### src/rtl/apb_irq_pkg.sv
// Shared definitions for the APB interrupt controller: register offsets,
// the interrupt id type and the fixed-priority encoder.
package apb_irq_pkg;

  localparam logic [2:0] IER_OFS  = 3'h0;
  localparam logic [2:0] IPR_OFS  = 3'h1;
  localparam logic [2:0] ITR_OFS  = 3'h2;
  localparam logic [2:0] IVR_OFS  = 3'h3;
  localparam logic [2:0] ISWR_OFS = 3'h4;

  typedef logic [2:0] irq_id_t;

  // Returns {valid, id}; the lowest set index wins, {0, 0} when nothing is set.
  function automatic logic [3:0] prio_enc(input logic [7:0] vec);
    logic [3:0] res;
    res = 4'h0;
    // Scan downwards so the lowest set index is written last.
    for (int i = 7; i >= 0; i--) begin
      if (vec[i]) begin
        res = {1'b1, irq_id_t'(i)};
      end else begin
        res = res;
      end
    end
    return res;
  endfunction

endpackage

### src/rtl/apb_irq_ctrl_irq_src_detect.sv
// Per-source pending-set detector.
// Optional macro IRQ_CTRL_SYNC_EN: adds a 2-flop synchronizer in front of detection.
// Ports:
//   pclk      clock
//   preset    synchronous reset, active-high
//   src       raw interrupt flag
//   edge_mode 1 = rising-edge detect, 0 = level
//   set_req   request to set the pending bit this cycle
module irq_src_detect (
  input  logic pclk,
  input  logic preset,
  input  logic src,
  input  logic edge_mode,
  output logic set_req
);

  logic samp_s;
  logic hist_r;

`ifdef IRQ_CTRL_SYNC_EN
  logic sync1_r;
  logic sync2_r;

  // Two-flop synchronizer for sources asynchronous to pclk.
  always_ff @(posedge pclk) begin
    if (preset) begin
      sync1_r <= 1'b0;
      sync2_r <= 1'b0;
    end else begin
      sync1_r <= src;
      sync2_r <= sync1_r;
    end
  end

  assign samp_s = sync2_r;
`else
  assign samp_s = src;
`endif

  // Edge history; clears to 0 so a source high at reset release is seen as a rising edge.
  always_ff @(posedge pclk) begin
    if (preset) begin
      hist_r <= 1'b0;
    end else begin
      hist_r <= samp_s;
    end
  end

  // Level or rising-edge select.
  always_comb begin
    if (edge_mode) begin
      set_req = samp_s & ~hist_r;
    end else begin
      set_req = samp_s;
    end
  end

endmodule

### src/rtl/apb_irq_ctrl.sv
// APB interrupt controller: pending/enable/type registers, software trigger,
// fixed-priority resolution and registered irq/irq_id outputs.
// Optional macro IRQ_CTRL_SYNC_EN (in irq_src_detect): synchronizes irq_src.
// Ports:
//   pclk, preset                     clock and synchronous active-high reset
//   psel, penable, pwrite, paddr,
//   pwdata, prdata, pready, pslverr  APB slave port (zero wait states)
//   irq_src                          raw interrupt flags, src 0 = highest priority
//   irq, irq_id                      interrupt request and winning source index
module apb_irq_ctrl
  import apb_irq_pkg::*;
#(
  parameter int NUM_SRC    = 8,
  parameter int ADDR_WIDTH = 12
) (
  input  logic                  pclk,
  input  logic                  preset,
  input  logic                  psel,
  input  logic                  penable,
  input  logic                  pwrite,
  input  logic [ADDR_WIDTH-1:0] paddr,
  input  logic [31:0]           pwdata,
  output logic [7:0]            prdata,
  output logic                  pready,
  output logic                  pslverr,
  input  logic [NUM_SRC-1:0]    irq_src,
  output logic                  irq,
  output logic [2:0]            irq_id
);

  localparam logic [8:0] MASK_WIDE = (9'd1 << NUM_SRC) - 9'd1;
  localparam logic [7:0] SRC_MASK  = MASK_WIDE[7:0];

  logic               access_s;
  logic [2:0]         ofs_s;
  logic               err_s;
  logic               wr_s;
  logic               rd_s;
  logic [7:0]         wdata_s;
  logic [NUM_SRC-1:0] set_req_s;
  logic [7:0]         set_vec_s;
  logic [7:0]         w1c_s;
  logic [7:0]         swr_s;
  logic [7:0]         rdata_s;
  logic [3:0]         prio_s;
  logic               unused_s;

  logic [7:0] ier_r;
  logic [7:0] ipr_r;
  logic [7:0] itr_r;
  logic       irq_r;
  irq_id_t    irq_id_r;

  assign access_s  = psel & penable;
  assign ofs_s     = paddr[2:0];
  assign wdata_s   = pwdata[7:0];
  assign err_s     = access_s & ((ofs_s > ISWR_OFS) | (pwrite & (ofs_s == IVR_OFS)));
  assign wr_s      = access_s & pwrite & ~err_s;
  assign rd_s      = access_s & ~pwrite & ~err_s & ~preset;
  assign set_vec_s = 8'(set_req_s);
  assign prio_s    = prio_enc(ipr_r & ier_r);
  assign unused_s  = ^{paddr[ADDR_WIDTH-1:3], pwdata[31:8]};

  for (genvar gi = 0; gi < NUM_SRC; gi++) begin : g_src
    irq_src_detect u_det (
      .pclk      (pclk),
      .preset    (preset),
      .src       (irq_src[gi]),
      .edge_mode (itr_r[gi]),
      .set_req   (set_req_s[gi])
    );
  end

  // Decode W1C clear and software-set masks from the current write.
  always_comb begin
    w1c_s = 8'h00;
    swr_s = 8'h00;
    if (wr_s && (ofs_s == IPR_OFS)) begin
      w1c_s = wdata_s;
    end else begin
      w1c_s = 8'h00;
    end
    if (wr_s && (ofs_s == ISWR_OFS)) begin
      swr_s = wdata_s;
    end else begin
      swr_s = 8'h00;
    end
  end

  // Register read mux.
  always_comb begin
    rdata_s = 8'h00;
    case (ofs_s)
      IER_OFS:  rdata_s = ier_r;
      IPR_OFS:  rdata_s = ipr_r;
      ITR_OFS:  rdata_s = itr_r;
      IVR_OFS:  rdata_s = {irq_r, 4'b0000, irq_id_r};
      default:  rdata_s = 8'h00;
    endcase
  end

  // Register file and output registers; set terms are OR-ed after the clear so set wins.
  always_ff @(posedge pclk) begin
    if (preset) begin
      ier_r    <= 8'h00;
      ipr_r    <= 8'h00;
      itr_r    <= 8'h00;
      irq_r    <= 1'b0;
      irq_id_r <= 3'd0;
    end else begin
      if (wr_s && (ofs_s == IER_OFS)) begin
        ier_r <= wdata_s & SRC_MASK;
      end
      if (wr_s && (ofs_s == ITR_OFS)) begin
        itr_r <= wdata_s & SRC_MASK;
      end
      ipr_r    <= ((ipr_r & ~w1c_s) | set_vec_s | swr_s) & SRC_MASK;
      irq_r    <= prio_s[3];
      irq_id_r <= prio_s[2:0];
    end
  end

  // APB responses are gated by reset so an aborted transfer reports nothing.
  assign pready  = access_s & ~preset;
  assign pslverr = err_s & ~preset;
  assign prdata  = rd_s ? rdata_s : 8'h00;
  assign irq     = irq_r;
  assign irq_id  = irq_id_r;

endmodule

### config.mk
export PLATFORM = ihp-sg13g2
export DESIGN_NAME = apb_irq_ctrl
export DESIGN_NICKNAME = d
export VERILOG_FILES = /design/src/rtl/apb_irq_pkg.sv /design/src/rtl/apb_irq_ctrl_irq_src_detect.sv /design/src/rtl/apb_irq_ctrl.sv
export SDC_FILE = /design/constraint.sdc
export NUM_CORES = 1
export LEC_CHECK = 0
export BUFFER_PORTS_ARGS = -buffer_cell sg13g2_buf_2
export CORE_MARGIN = 35
export CORE_UTILIZATION = 40
export CTS_BUF_LIST = sg13g2_buf_2 sg13g2_buf_4 sg13g2_buf_8
export DETAILED_ROUTE_END_ITERATION = 8
export PLACE_DENSITY_LB_ADDON = 0.05
export SETUP_SLACK_MARGIN = 0.5
export SYNTH_ARGS = -nofsm -noshare
export SYNTH_HDL_FRONTEND = slang
export SYNTH_SLANG_ARGS = --single-unit
### constraint.sdc
create_clock -name pclk -period 1.2 [get_ports pclk]
set_input_delay 0.06 -clock pclk [delete_from_list [all_inputs] [get_ports pclk]]
set_output_delay 0.06 -clock pclk [all_outputs]
set_load 0.02 [all_outputs]
Word-level counts from Yosys, hierarchy flattened --
Cells that the tools add are included.
Operators by class: order comparisons 1, eq/ne operators 4, mux-type cells 20, bitwise gates (word level) 35, reduce and logical (&&, ||, !) cells 8
Operators with widths (number):
- 4-bit two-way mux | 8
- 8-bit one-hot mux with 4 select lines | 1
- 8-bit two-way mux | 3
- 1-bit AND | 18
- 8-bit AND | 2
- 8-bit bitwise OR | 2
- 1-bit inverter | 11
- 1-bit two-way mux | 8
- 8-bit inverter | 1
- 3-bit by 2-bit equality test with 1-bit output, second input constant | 2
- 5-bit OR reduction | 1
- 1-bit logical AND | 4
- 3-bit by 1-bit equality test with 1-bit output, second input constant | 1
- 3-bit equality test, second input constant | 1
- 3-bit greater-than comparator, second input constant | 1
- 3-bit logical NOT | 1
- 3-bit OR reduction | 1
- 2-bit OR reduction | 1
- 1-bit bitwise OR | 1
Word-level totals: bits in registers 36, bits of input ports 57, output and inout bits 14, logic and storage cells 83

Logic depth before layout (Yosys ltp) --
Gate-level depths: netlist of run 1.
depth in word-level cells 12, gate-level depth with buffers 7, depth with buffers taken out 4

By module --
From an unflattened synthesis of run 1, not the netlist that was laid out.
Second synthesis, totals: cell total of the unflattened synthesis 217, area, all modules 3664.8 µm²
By module, submodules not included:
- apb_irq_ctrl | instances 1, cells each 177, area an instance 2924.5 µm², sequential area each 1371.7 µm²
- irq_src_detect | instances 8, cells each 5, area an instance 92.5 µm², sequential area each 49.0 µm²

Worst setup path after synthesis of run 1 --
OpenSTA, ideal clock, no wires.
path kind input to register, start input port paddr[0], end register itr_r[0], library setup time 0.119 ns, arrival 0.777 ns, data required time 1.081 ns, slack 0.304 ns, cell stages on the path 4, path buffers 1, path through buf_16 nor4_2 mux2_1 nor2b_1
Between the ends: longest elaborated chain between the ends 7, elaborated cells between the ends (all ways) 9, classes of those cells order compare: 1; eq/ne: 2; bitwise: 5; reduce/logical: 1
Ends and longest elaborated chain:
- start: declaration | RTL line apb_irq_ctrl.sv:21 | input logic [ADDR_WIDTH-1:0] paddr,
- branches (longest 6 deep; another with 3-bit greater-than comparator)
- 1-bit logical AND (*) | RTL line apb_irq_ctrl.sv:114 | if (wr_s && (ofs_s == ITR_OFS)) begin
- end signal: assignment | RTL line apb_irq_ctrl.sv:115 | itr_r <= wdata_s & SRC_MASK;
- end: declaration | RTL line apb_irq_ctrl.sv:50 | logic [7:0] itr_r;
Mark *: on every way between the ends. A chain may end at the register's enable or synchronous reset.

Worst setup path after layout of run 1 --
start register itr_r[1], end output port prdata[1]
Between the ends: longest elaborated chain between the ends 2
Ends and longest elaborated chain:
- 8-bit one-hot mux with 4 select lines | RTL line apb_irq_ctrl.sv:93 | case (ofs_s)
- 8-bit two-way mux | RTL line apb_irq_ctrl.sv:126 | assign prdata = rd_s ? rdata_s : 8'h00;
- end: declaration | RTL line apb_irq_ctrl.sv:23 | output logic [7:0] prdata,
Every way passes these cells.

==> results of run 1 <==
-- cells by family after synthesis --
group | after synthesis | share of synthesized area (%)
DFF | 36 | 51.2
other | 1 | 0.211
muxes | 16 | 10.8
AOI/OAI and AO/OA | 45 | 12.8
and+or+nand+nor | 80 | 20.2
buffers and inverters | 19 | 4.80
-- cell type report --
| cell class | count | area (um^2) |
|---|---|---|
| tie cells | 36 | 261 |
| fillers | 459 | 3280 |
| clock inverters | 4 | 21.8 |
| inverters | 9 | 49.0 |
| repair buffers | 83 | 943 |
| flip-flops and latches | 36 | 1810 |
| clock buffers | 9 | 131 |
| multi-input cells | 141 | 1560 |
-- state kept, by name, summed over array words and instances, names as in the netlist --
register / flops
irq: 1
ipr_r: 8
g_src.u_det.hist_r: 8
itr_r: 8
ier_r: 8
irq_id: 3
-- final timing paths --
| path | from | endpoint | slack [ns] | cells past startpoint |
|---|---|---|---|---|
| min | preset | ier_r[4] | 0.01 | 2 |
| min reg2reg | ier_r[3] | ier_r[3] | 0.31 | 2 |
| max | itr_r[1] | prdata[1] | 0.34 | 3 |
| max reg2reg | ier_r[4] | irq_id[1] | 0.51 | 5 |
-- power by group through the flow --
stage	Sequential (W)	Clock (W)	Combinational, W
6_report	0.00168	0.000571	0.000196
3_5_place_dp	0.00169	0	0.000150
2_1_floorplan	0.00169	0	0.0000995
3_3_place_gp	0.00169	0	0.000149
5_1_grt	0.00168	0.000646	0.000214
4_1_cts	0.00167	0.000593	0.000180
-- worst max-delay path, delay by kind of cell, from the launching register on --
family | cells | cell delay (ns)
simple gates | 1 | 0.10
mux | 1 | 0.20
flops | 1 | 0.19
buf+inv | 1 | 0.08
-- timing repair --
action | 4_1_cts | 5_1_grt
resized for setup | 36 | 27
hold buffers | 8 | 0
setup endpoints to repair | 33 | 36
endpoints found under the hold margin | 8 | 0
pin swaps | 6 | 9
setup buffers | 20 | 6
-- metrics by stage --
step / utilization (%) / power, W / hold slack (ns) / setup WS (ns)
floorplan: - / 0.00179 / 0.150 / 0.309
global placement: 49.8 / 0.00184 / 0.221 / 0.212
detailed placement: 49.8 / 0.00184 / 0.224 / 0.190
CTS: 56.8 / 0.00245 / 0.00100 / 0.344
global route: 59.2 / 0.00254 / 0.0126 / 0.290
finish: 59.2 / 0.00244 / 0.0101 / 0.343
-- synthesized netlist by cell type --
library cell and number:
dfrbpq_1 36, nand2_1 25, nor2b_1 21, a21oi_1 20, a22oi_1 15, mux2_1 12
inv_1 9, nor2_1 9, o21ai_1 9, or2_1 8, and2_1 7, buf_1 6
mux4_1 4, buf_2 3, nand2b_1 2, nand4_1 2, a221oi_1 1, and4_1 1
buf_16 1, nand2_2 1, nor3_1 1, nor4_1 1, nor4_2 1, or4_1 1
tiehi 1
-- layer usage --
layer   routed length, um  up-vias
Metal1                  -      919
Metal2               4110      724
Metal3               3610       30
Metal4                115        2
Metal5                  6        -
==> reports/metrics.cfg, run 1 <==
[floorplanning]
die_w_um=163
fp.dieH_um=163
die_area_mm2=0.0265
core_area_mm2=0.00805
top_level_ports=71
rows=23
start_util_pct=42.7
well_tap_count=0

[flow_run]
maxCapViolations=0

[timing]
tns_ns=0
drv_fanout=0
setup_violations=0
final_hold_viol_count=0
slew_headroom_pct=93.3
slew_violations=0
worstMarginPinSlew_ns=0.167
rsz0062_at_grt=true
period_share_pct=71.4
skew_ns=0.00333
clock.fmax_mhz=1170
layout_min_cycle_time_ns=0.857

[critical_path]
crit_path_end_kind=output port
cp.arrival_ns=0.80
cp_max_fo=2
critPathKind=reg2out
cp_data_required_time_ns=1.14
slowest_delay_ns=0.20
cp-start-kind=flip-flop
worst_path_max_delay_cell=mux4_1
path_cells=mux4_1 -> and2_1 -> buf_8

[synth]
yosysTopAreaCell=dfrbpq_1
netlist_area_mm2=0.00344
synth_warnings=1
yosysSeqAreaShare_pct=51.2
synth_area_leaders=dfrbpq_1, mux2_1, nor2b_1
ys_ff_latch=36
syn_inst=197
synth_cell_types=25
syn_area_per_cell_um2=17.5
yosys.area.top_type_share_pct=51.2

[placement]
port_buffers=37
dp_hpwl_mm=5.73
place_area_mm2=0.00401
dpl.cell_count=271
gp_congestion=0.521

[global_route]
grt_max_degree=9
grt_remaining_overflow=0
grt_use_metal3_pct=7.01
grt_pass1_wl_mm=12.0
grtUsageTotal_pct=4.14
grt_pass1_vias=1804
antenna_found_initial=0
grt_busiest_layer=Metal2
use_metal2_pct=9.76
grtUsagemetal4_pct=0.0841

[finish]
fin_cells=318
final_cell_mix=buf_2, tiehi, dfrbpq_2, buf_1
drive_gt1_share_pct=31.8
stdcell_area_mm2=0.00477
syn_to_final_growth_pct=38.6
antennaDiodeCount=0
num-nets-final=373
final_common_cell=buf_2

[routing]
drtAntennaViolNets=0
drt-total-wl_mm=7.85
vias=1675
drc=0
routed_via_density=5.27
post_drt_wl_per_cell_um=24.7
drt-initial-drc-count=76
first_pass_iters=4

[status]
outcome=complete, no violations

[power_and_ir_drop]
p_seq_share_pct=68.6
vdd_drop_max_v=0.00462
comb_power_share_pct=8.0
switchingPower_w=0.000394
p_clk_share_pct=23.4
p_leak_nw=231
swShare_pct=16.1
internal-power_w=0.00205
powerDensity_mw_per_mm2=512

[clock_network]
cts_htree_levels=3
cts-root-buf=buf_4
clockBufferDepth=2
cts_inserted_buffers=9
clk_pin_slew_ns=0.04
cts.sinks=36
tritoncts=done
clk_latency_ns=0.22

[min_path]
hold_class=in2reg

No activity file was read; power rests on OpenSTA's default activity.
==> run 2: changes to the inputs <==
Clock period 1.2 ns to 0.8 ns, I/O delays scaled along.
==> reports/metrics.cfg, run 2 (same netlist as run 1, synthesis figures left out) <==
[status]
violations=negative hold slack, negative setup slack
outcome=complete, but fails checks

[routing]
drc=0
routed_via_density=5.11
drtAntennaViolNets=0
drt-total-wl_mm=8.24
vias=1718
wl_metal2_mm=4.48
drt-initial-drc-count=78
first_pass_iters=4
post_drt_wl_per_cell_um=24.5
dr_wl_metal4_um=142
wl_metal3_mm=3.62

[floorplanning]
die_area_mm2=0.0265
fp.dieH_um=163
start_util_pct=42.7
core_area_mm2=0.00805
top_level_ports=71
die_w_um=163
well_tap_count=0
rows=23

[timing]
finalWorstSetupSlack_ns=-0.0368
rsz0062_at_grt=true
period_share_pct=105
worstMarginPinSlew_ns=0.149
slew_headroom_pct=94.0
drv_fanout=0
clock.fmax_mhz=1200
fin_hold_ws_ns=-0.0388
setup_violations=8
tns_ns=-0.144
layout_min_cycle_time_ns=0.837
skew_ns=0.00642
slew_violations=0
final_hold_viol_count=8

[placement]
place_area_mm2=0.00428
port_buffers=37
gp_congestion=0.520
dp_hpwl_mm=5.80

[global_route]
grt_max_degree=9
antenna_found_initial=0
grt_pass1_vias=1779
grtUsageTotal_pct=4.17
grt_pass1_wl_mm=11.9
grt_remaining_overflow=0

[flow_run]
maxCapViolations=0

[power_and_ir_drop]
comb_power_share_pct=9.6
swShare_pct=16.5
internal-power_w=0.00318
switchingPower_w=0.000629
p_seq_share_pct=66.1
powerDensity_mw_per_mm2=690
p_leak_nw=212
p_clk_share_pct=24.3
vdd_drop_max_v=0.0116

[clock_network]
cts_htree_levels=3
cts-root-buf=buf_4
cts_inserted_buffers=9
clk_latency_ns=0.23
clockBufferDepth=2
cts.sinks=36
clk_pin_slew_ns=0.05
tritoncts=done

[min_path]
hold_class=in2reg

[finish]
final_common_cell=tiehi
nFillCells=386
syn_to_final_growth_pct=60.4
antennaDiodeCount=0
stdcell_area_mm2=0.00552
num-nets-final=389
drive_gt1_share_pct=47.9
utilization_pct=68.6
final_cell_mix=tiehi, buf_2, buf_8, dfrbpq_2, buf_1

[critical_path]
cp_max_fo=2
critPathKind=reg2out
cp.arrival_ns=0.80
cp_data_required_time_ns=0.76
crit_path_end_kind=output port
cp-start-kind=flip-flop

-- run 2: changes by cell type in the layout (fill, tap and decap cells not counted), moves of 6 or more --
cell	change
buf_8	+19
nand2_1	-15
nand2_2	+15
dlygate4sd3_1	-8
nor2_1	-7
nor2_2	+7
a21oi_1	-6
a21oi_2	+6
buf_16	+6
buf_2	-6
-- run 2: layout make-up --
class / count / area (um^2) / share of cell area (%)
Tie cell: 36 / 261 / 4.73
Multi-Input combinational cell: 141 / 1690 / 30.6
Timing Repair Buffer: 99 / 1540 / 27.9
Clock buffer: 11 / 149 / 2.69
Clock inverter: 4 / 21.8 / 0.394
Inverter: 9 / 49.0 / 0.887
Sequential cell: 36 / 1810 / 32.8
-- run 2: final timing paths --
kind / start / endpoint / slack [ns] / cells after the start
max: itr_r[1] / prdata[1] / -0.04 / 3
min: irq_src[3] / g_src[3].u_det.hist_r / -0.04 / 2
max reg2reg: ipr_r[2] / irq / 0.04 / 6
min reg2reg: ipr_r[5] / ipr_r[5] / 0.34 / 2
-- run 2: timing repair --
item,in CTS,in global routing
resized for setup,87,32
setup buffers,28,7
hold endpoints to repair,8,8
pin swaps,34,18
setup endpoints to repair,47,43
-- run 2: worst max-delay path, cell delays in order, from the launching register on --
cell	delay, ns
dfrbpq_2	0.20
mux4_1	0.19
and2_2	0.10
buf_8	0.08
-- run 2: power by group through the flow --
stage               sequential [W]  combinational [W]  clock, W
CTS                        0.00252           0.000329  0.000945
global route               0.00252           0.000396   0.00102
global placement           0.00254           0.000242         0
floorplan                  0.00254           0.000174         0
finish                     0.00252           0.000368  0.000925
detailed placement         0.00254           0.000245         0
-- run 2: per-stage QoR --
stage	total power, W	std cells	worst slack [ns]	hold WS, ns
CTS	0.00379	329	-0.0359	-0.0496
global placement	0.00278	286	-0.0625	0.201
global route	0.00394	336	-0.106	-0.0607
finish	0.00381	336	-0.0368	-0.0388
floorplan	0.00271	232	-0.0699	0.128
detailed placement	0.00279	286	-0.0682	0.202
-- run 2: per-layer routing --
metal   GRT usage (%)  part of all wire [%]  vias up
Metal1              -                     -      957
Metal2           9.99                    54      742
Metal3           6.98                    44       19
Metal4              0                   1.7        0
Metal5              0                     0        -
==> run 3: changes to the inputs <==
Clock period 0.8 ns to 0.85 ns, I/O delays scaled along.
==> reports/metrics.cfg, run 3 (same netlist as run 1, synthesis figures left out) <==
[status]
outcome=complete, but fails checks
violations=negative hold slack

[global_route]
grt_max_degree=9
grt_remaining_overflow=0
grt_pass1_wl_mm=11.8
antenna_found_initial=0
grt_pass1_vias=1744
grtUsageTotal_pct=4.09

[timing]
worstMarginPinSlew_ns=0.158
clock.fmax_mhz=1200
rsz0062_at_grt=true
period_share_pct=98.2
slew_violations=0
drv_fanout=0
finalWorstSetupSlack_ns=0.0149
slew_headroom_pct=93.7
fin_hold_ws_ns=-0.0311
final_hold_viol_count=8
layout_min_cycle_time_ns=0.835
setup_violations=0
skew_ns=0.00656

[finish]
nFillCells=381
drive_gt1_share_pct=50.5
num-nets-final=385
final_cell_mix=tiehi, buf_8, buf_2, dfrbpq_2, nand2_2
final_common_cell=tiehi
utilization_pct=69.6
syn_to_final_growth_pct=62.8
antennaDiodeCount=0
fin_cells=331

[critical_path]
cp_max_fo=2
slowest_delay_ns=0.20
critPathKind=reg2out
cp_top_family=flip-flops
worst_path_max_delay_cell=dfrbpq_2
cp_data_required_time_ns=0.81
cp-start-kind=flip-flop
crit_path_end_kind=output port
path_cells=mux4_1 -> and2_2 -> buf_8
cp.arrival_ns=0.79
path_buf_inv=1

[routing]
drtAntennaViolNets=0
vias=1737
wl_metal2_mm=4.54
post_drt_wl_per_cell_um=25.0
drc=0
routed_via_density=5.25
dr_wl_metal4_um=59
drt-initial-drc-count=92
first_pass_iters=4
wl_metal3_mm=3.67
drt-total-wl_mm=8.27

[floorplanning]
fp.dieH_um=163
start_util_pct=42.7
core_area_mm2=0.00805
die_w_um=163
top_level_ports=71
rows=23
well_tap_count=0
die_area_mm2=0.0265

[clock_network]
tritoncts=done
clk_pin_slew_ns=0.04
cts_inserted_buffers=9
cts.sinks=36
clockBufferDepth=2
cts-root-buf=buf_4
clk_latency_ns=0.23
cts_htree_levels=3

[power_and_ir_drop]
p_leak_nw=208
powerDensity_mw_per_mm2=634
vdd_drop_max_v=0.00471

[placement]
gp_congestion=0.551
dp_slack_ns=-0.0203
port_buffers=37
dpl.cell_count=280
dp_hpwl_mm=5.76

[flow_run]
maxCapViolations=0

[min_path]
hold_class=in2reg

[run 3: path summary, 6_finish.rpt]
kind / from / cells after the start / slack (ns) / endpoint
hold reg to reg: ier_r[5] / 2 / 0.31 / ier_r[5]
setup reg to reg: ier_r[6] / 5 / 0.08 / irq
hold / removal: irq_src[3] / 2 / -0.03 / g_src[3].u_det.hist_r
setup / recovery: itr_r[1] / 3 / 0.01 / prdata[1]
[run 3: final cells by class]
type / instances / area (um^2) / share of cell area (%)
tie cells: 36 / 261 / 4.66
clock buffers: 10 / 140 / 2.49
clock inverters: 4 / 21.8 / 0.388
inverters: 9 / 49.0 / 0.874
flip-flops and latches: 36 / 1810 / 32.3
multi-input cells: 141 / 1690 / 30.2
repair buffers: 95 / 1630 / 29.1
[run 3: worst register-to-register path: stages (launching register included)]
cell	delay [ns]
dfrbpq_2	0.19
buf_2	0.08
buf_8	0.07
a22oi_1	0.11
and2_2	0.15
a21oi_2	0.05
[run 3: timing repair]
item	4_1_cts	5_1_grt
gates resized for setup	88	46
setup buffers	22	15
endpoints found under the hold margin	8	8
setup endpoints to repair	49	46
pin swaps	39	21
[run 3: per-layer routing]
layer	GRT usage, %	share of wire, %
Metal4	0	0.71
Metal5	0	0
Metal2	9.94	55
Metal3	6.73	44
[run 3: where the power goes]
part	switching [W]	internal (W)
Clock	0.000409	0.000424
Combinational	0.000147	0.000197
Sequential	0.0000222	0.00235
[run 3: per-stage QoR]
step / cell area (um^2) / total power, W / setup TNS [ns]
floorplan: 3880 / 0.00254 / -0.180
global placement: 4230 / 0.00262 / -0.0495
detailed placement: 4230 / 0.00262 / -0.0375
CTS: 5100 / 0.00353 / 0
global route: 5600 / 0.00368 / -0.216
finish: 5600 / 0.00355 / 0
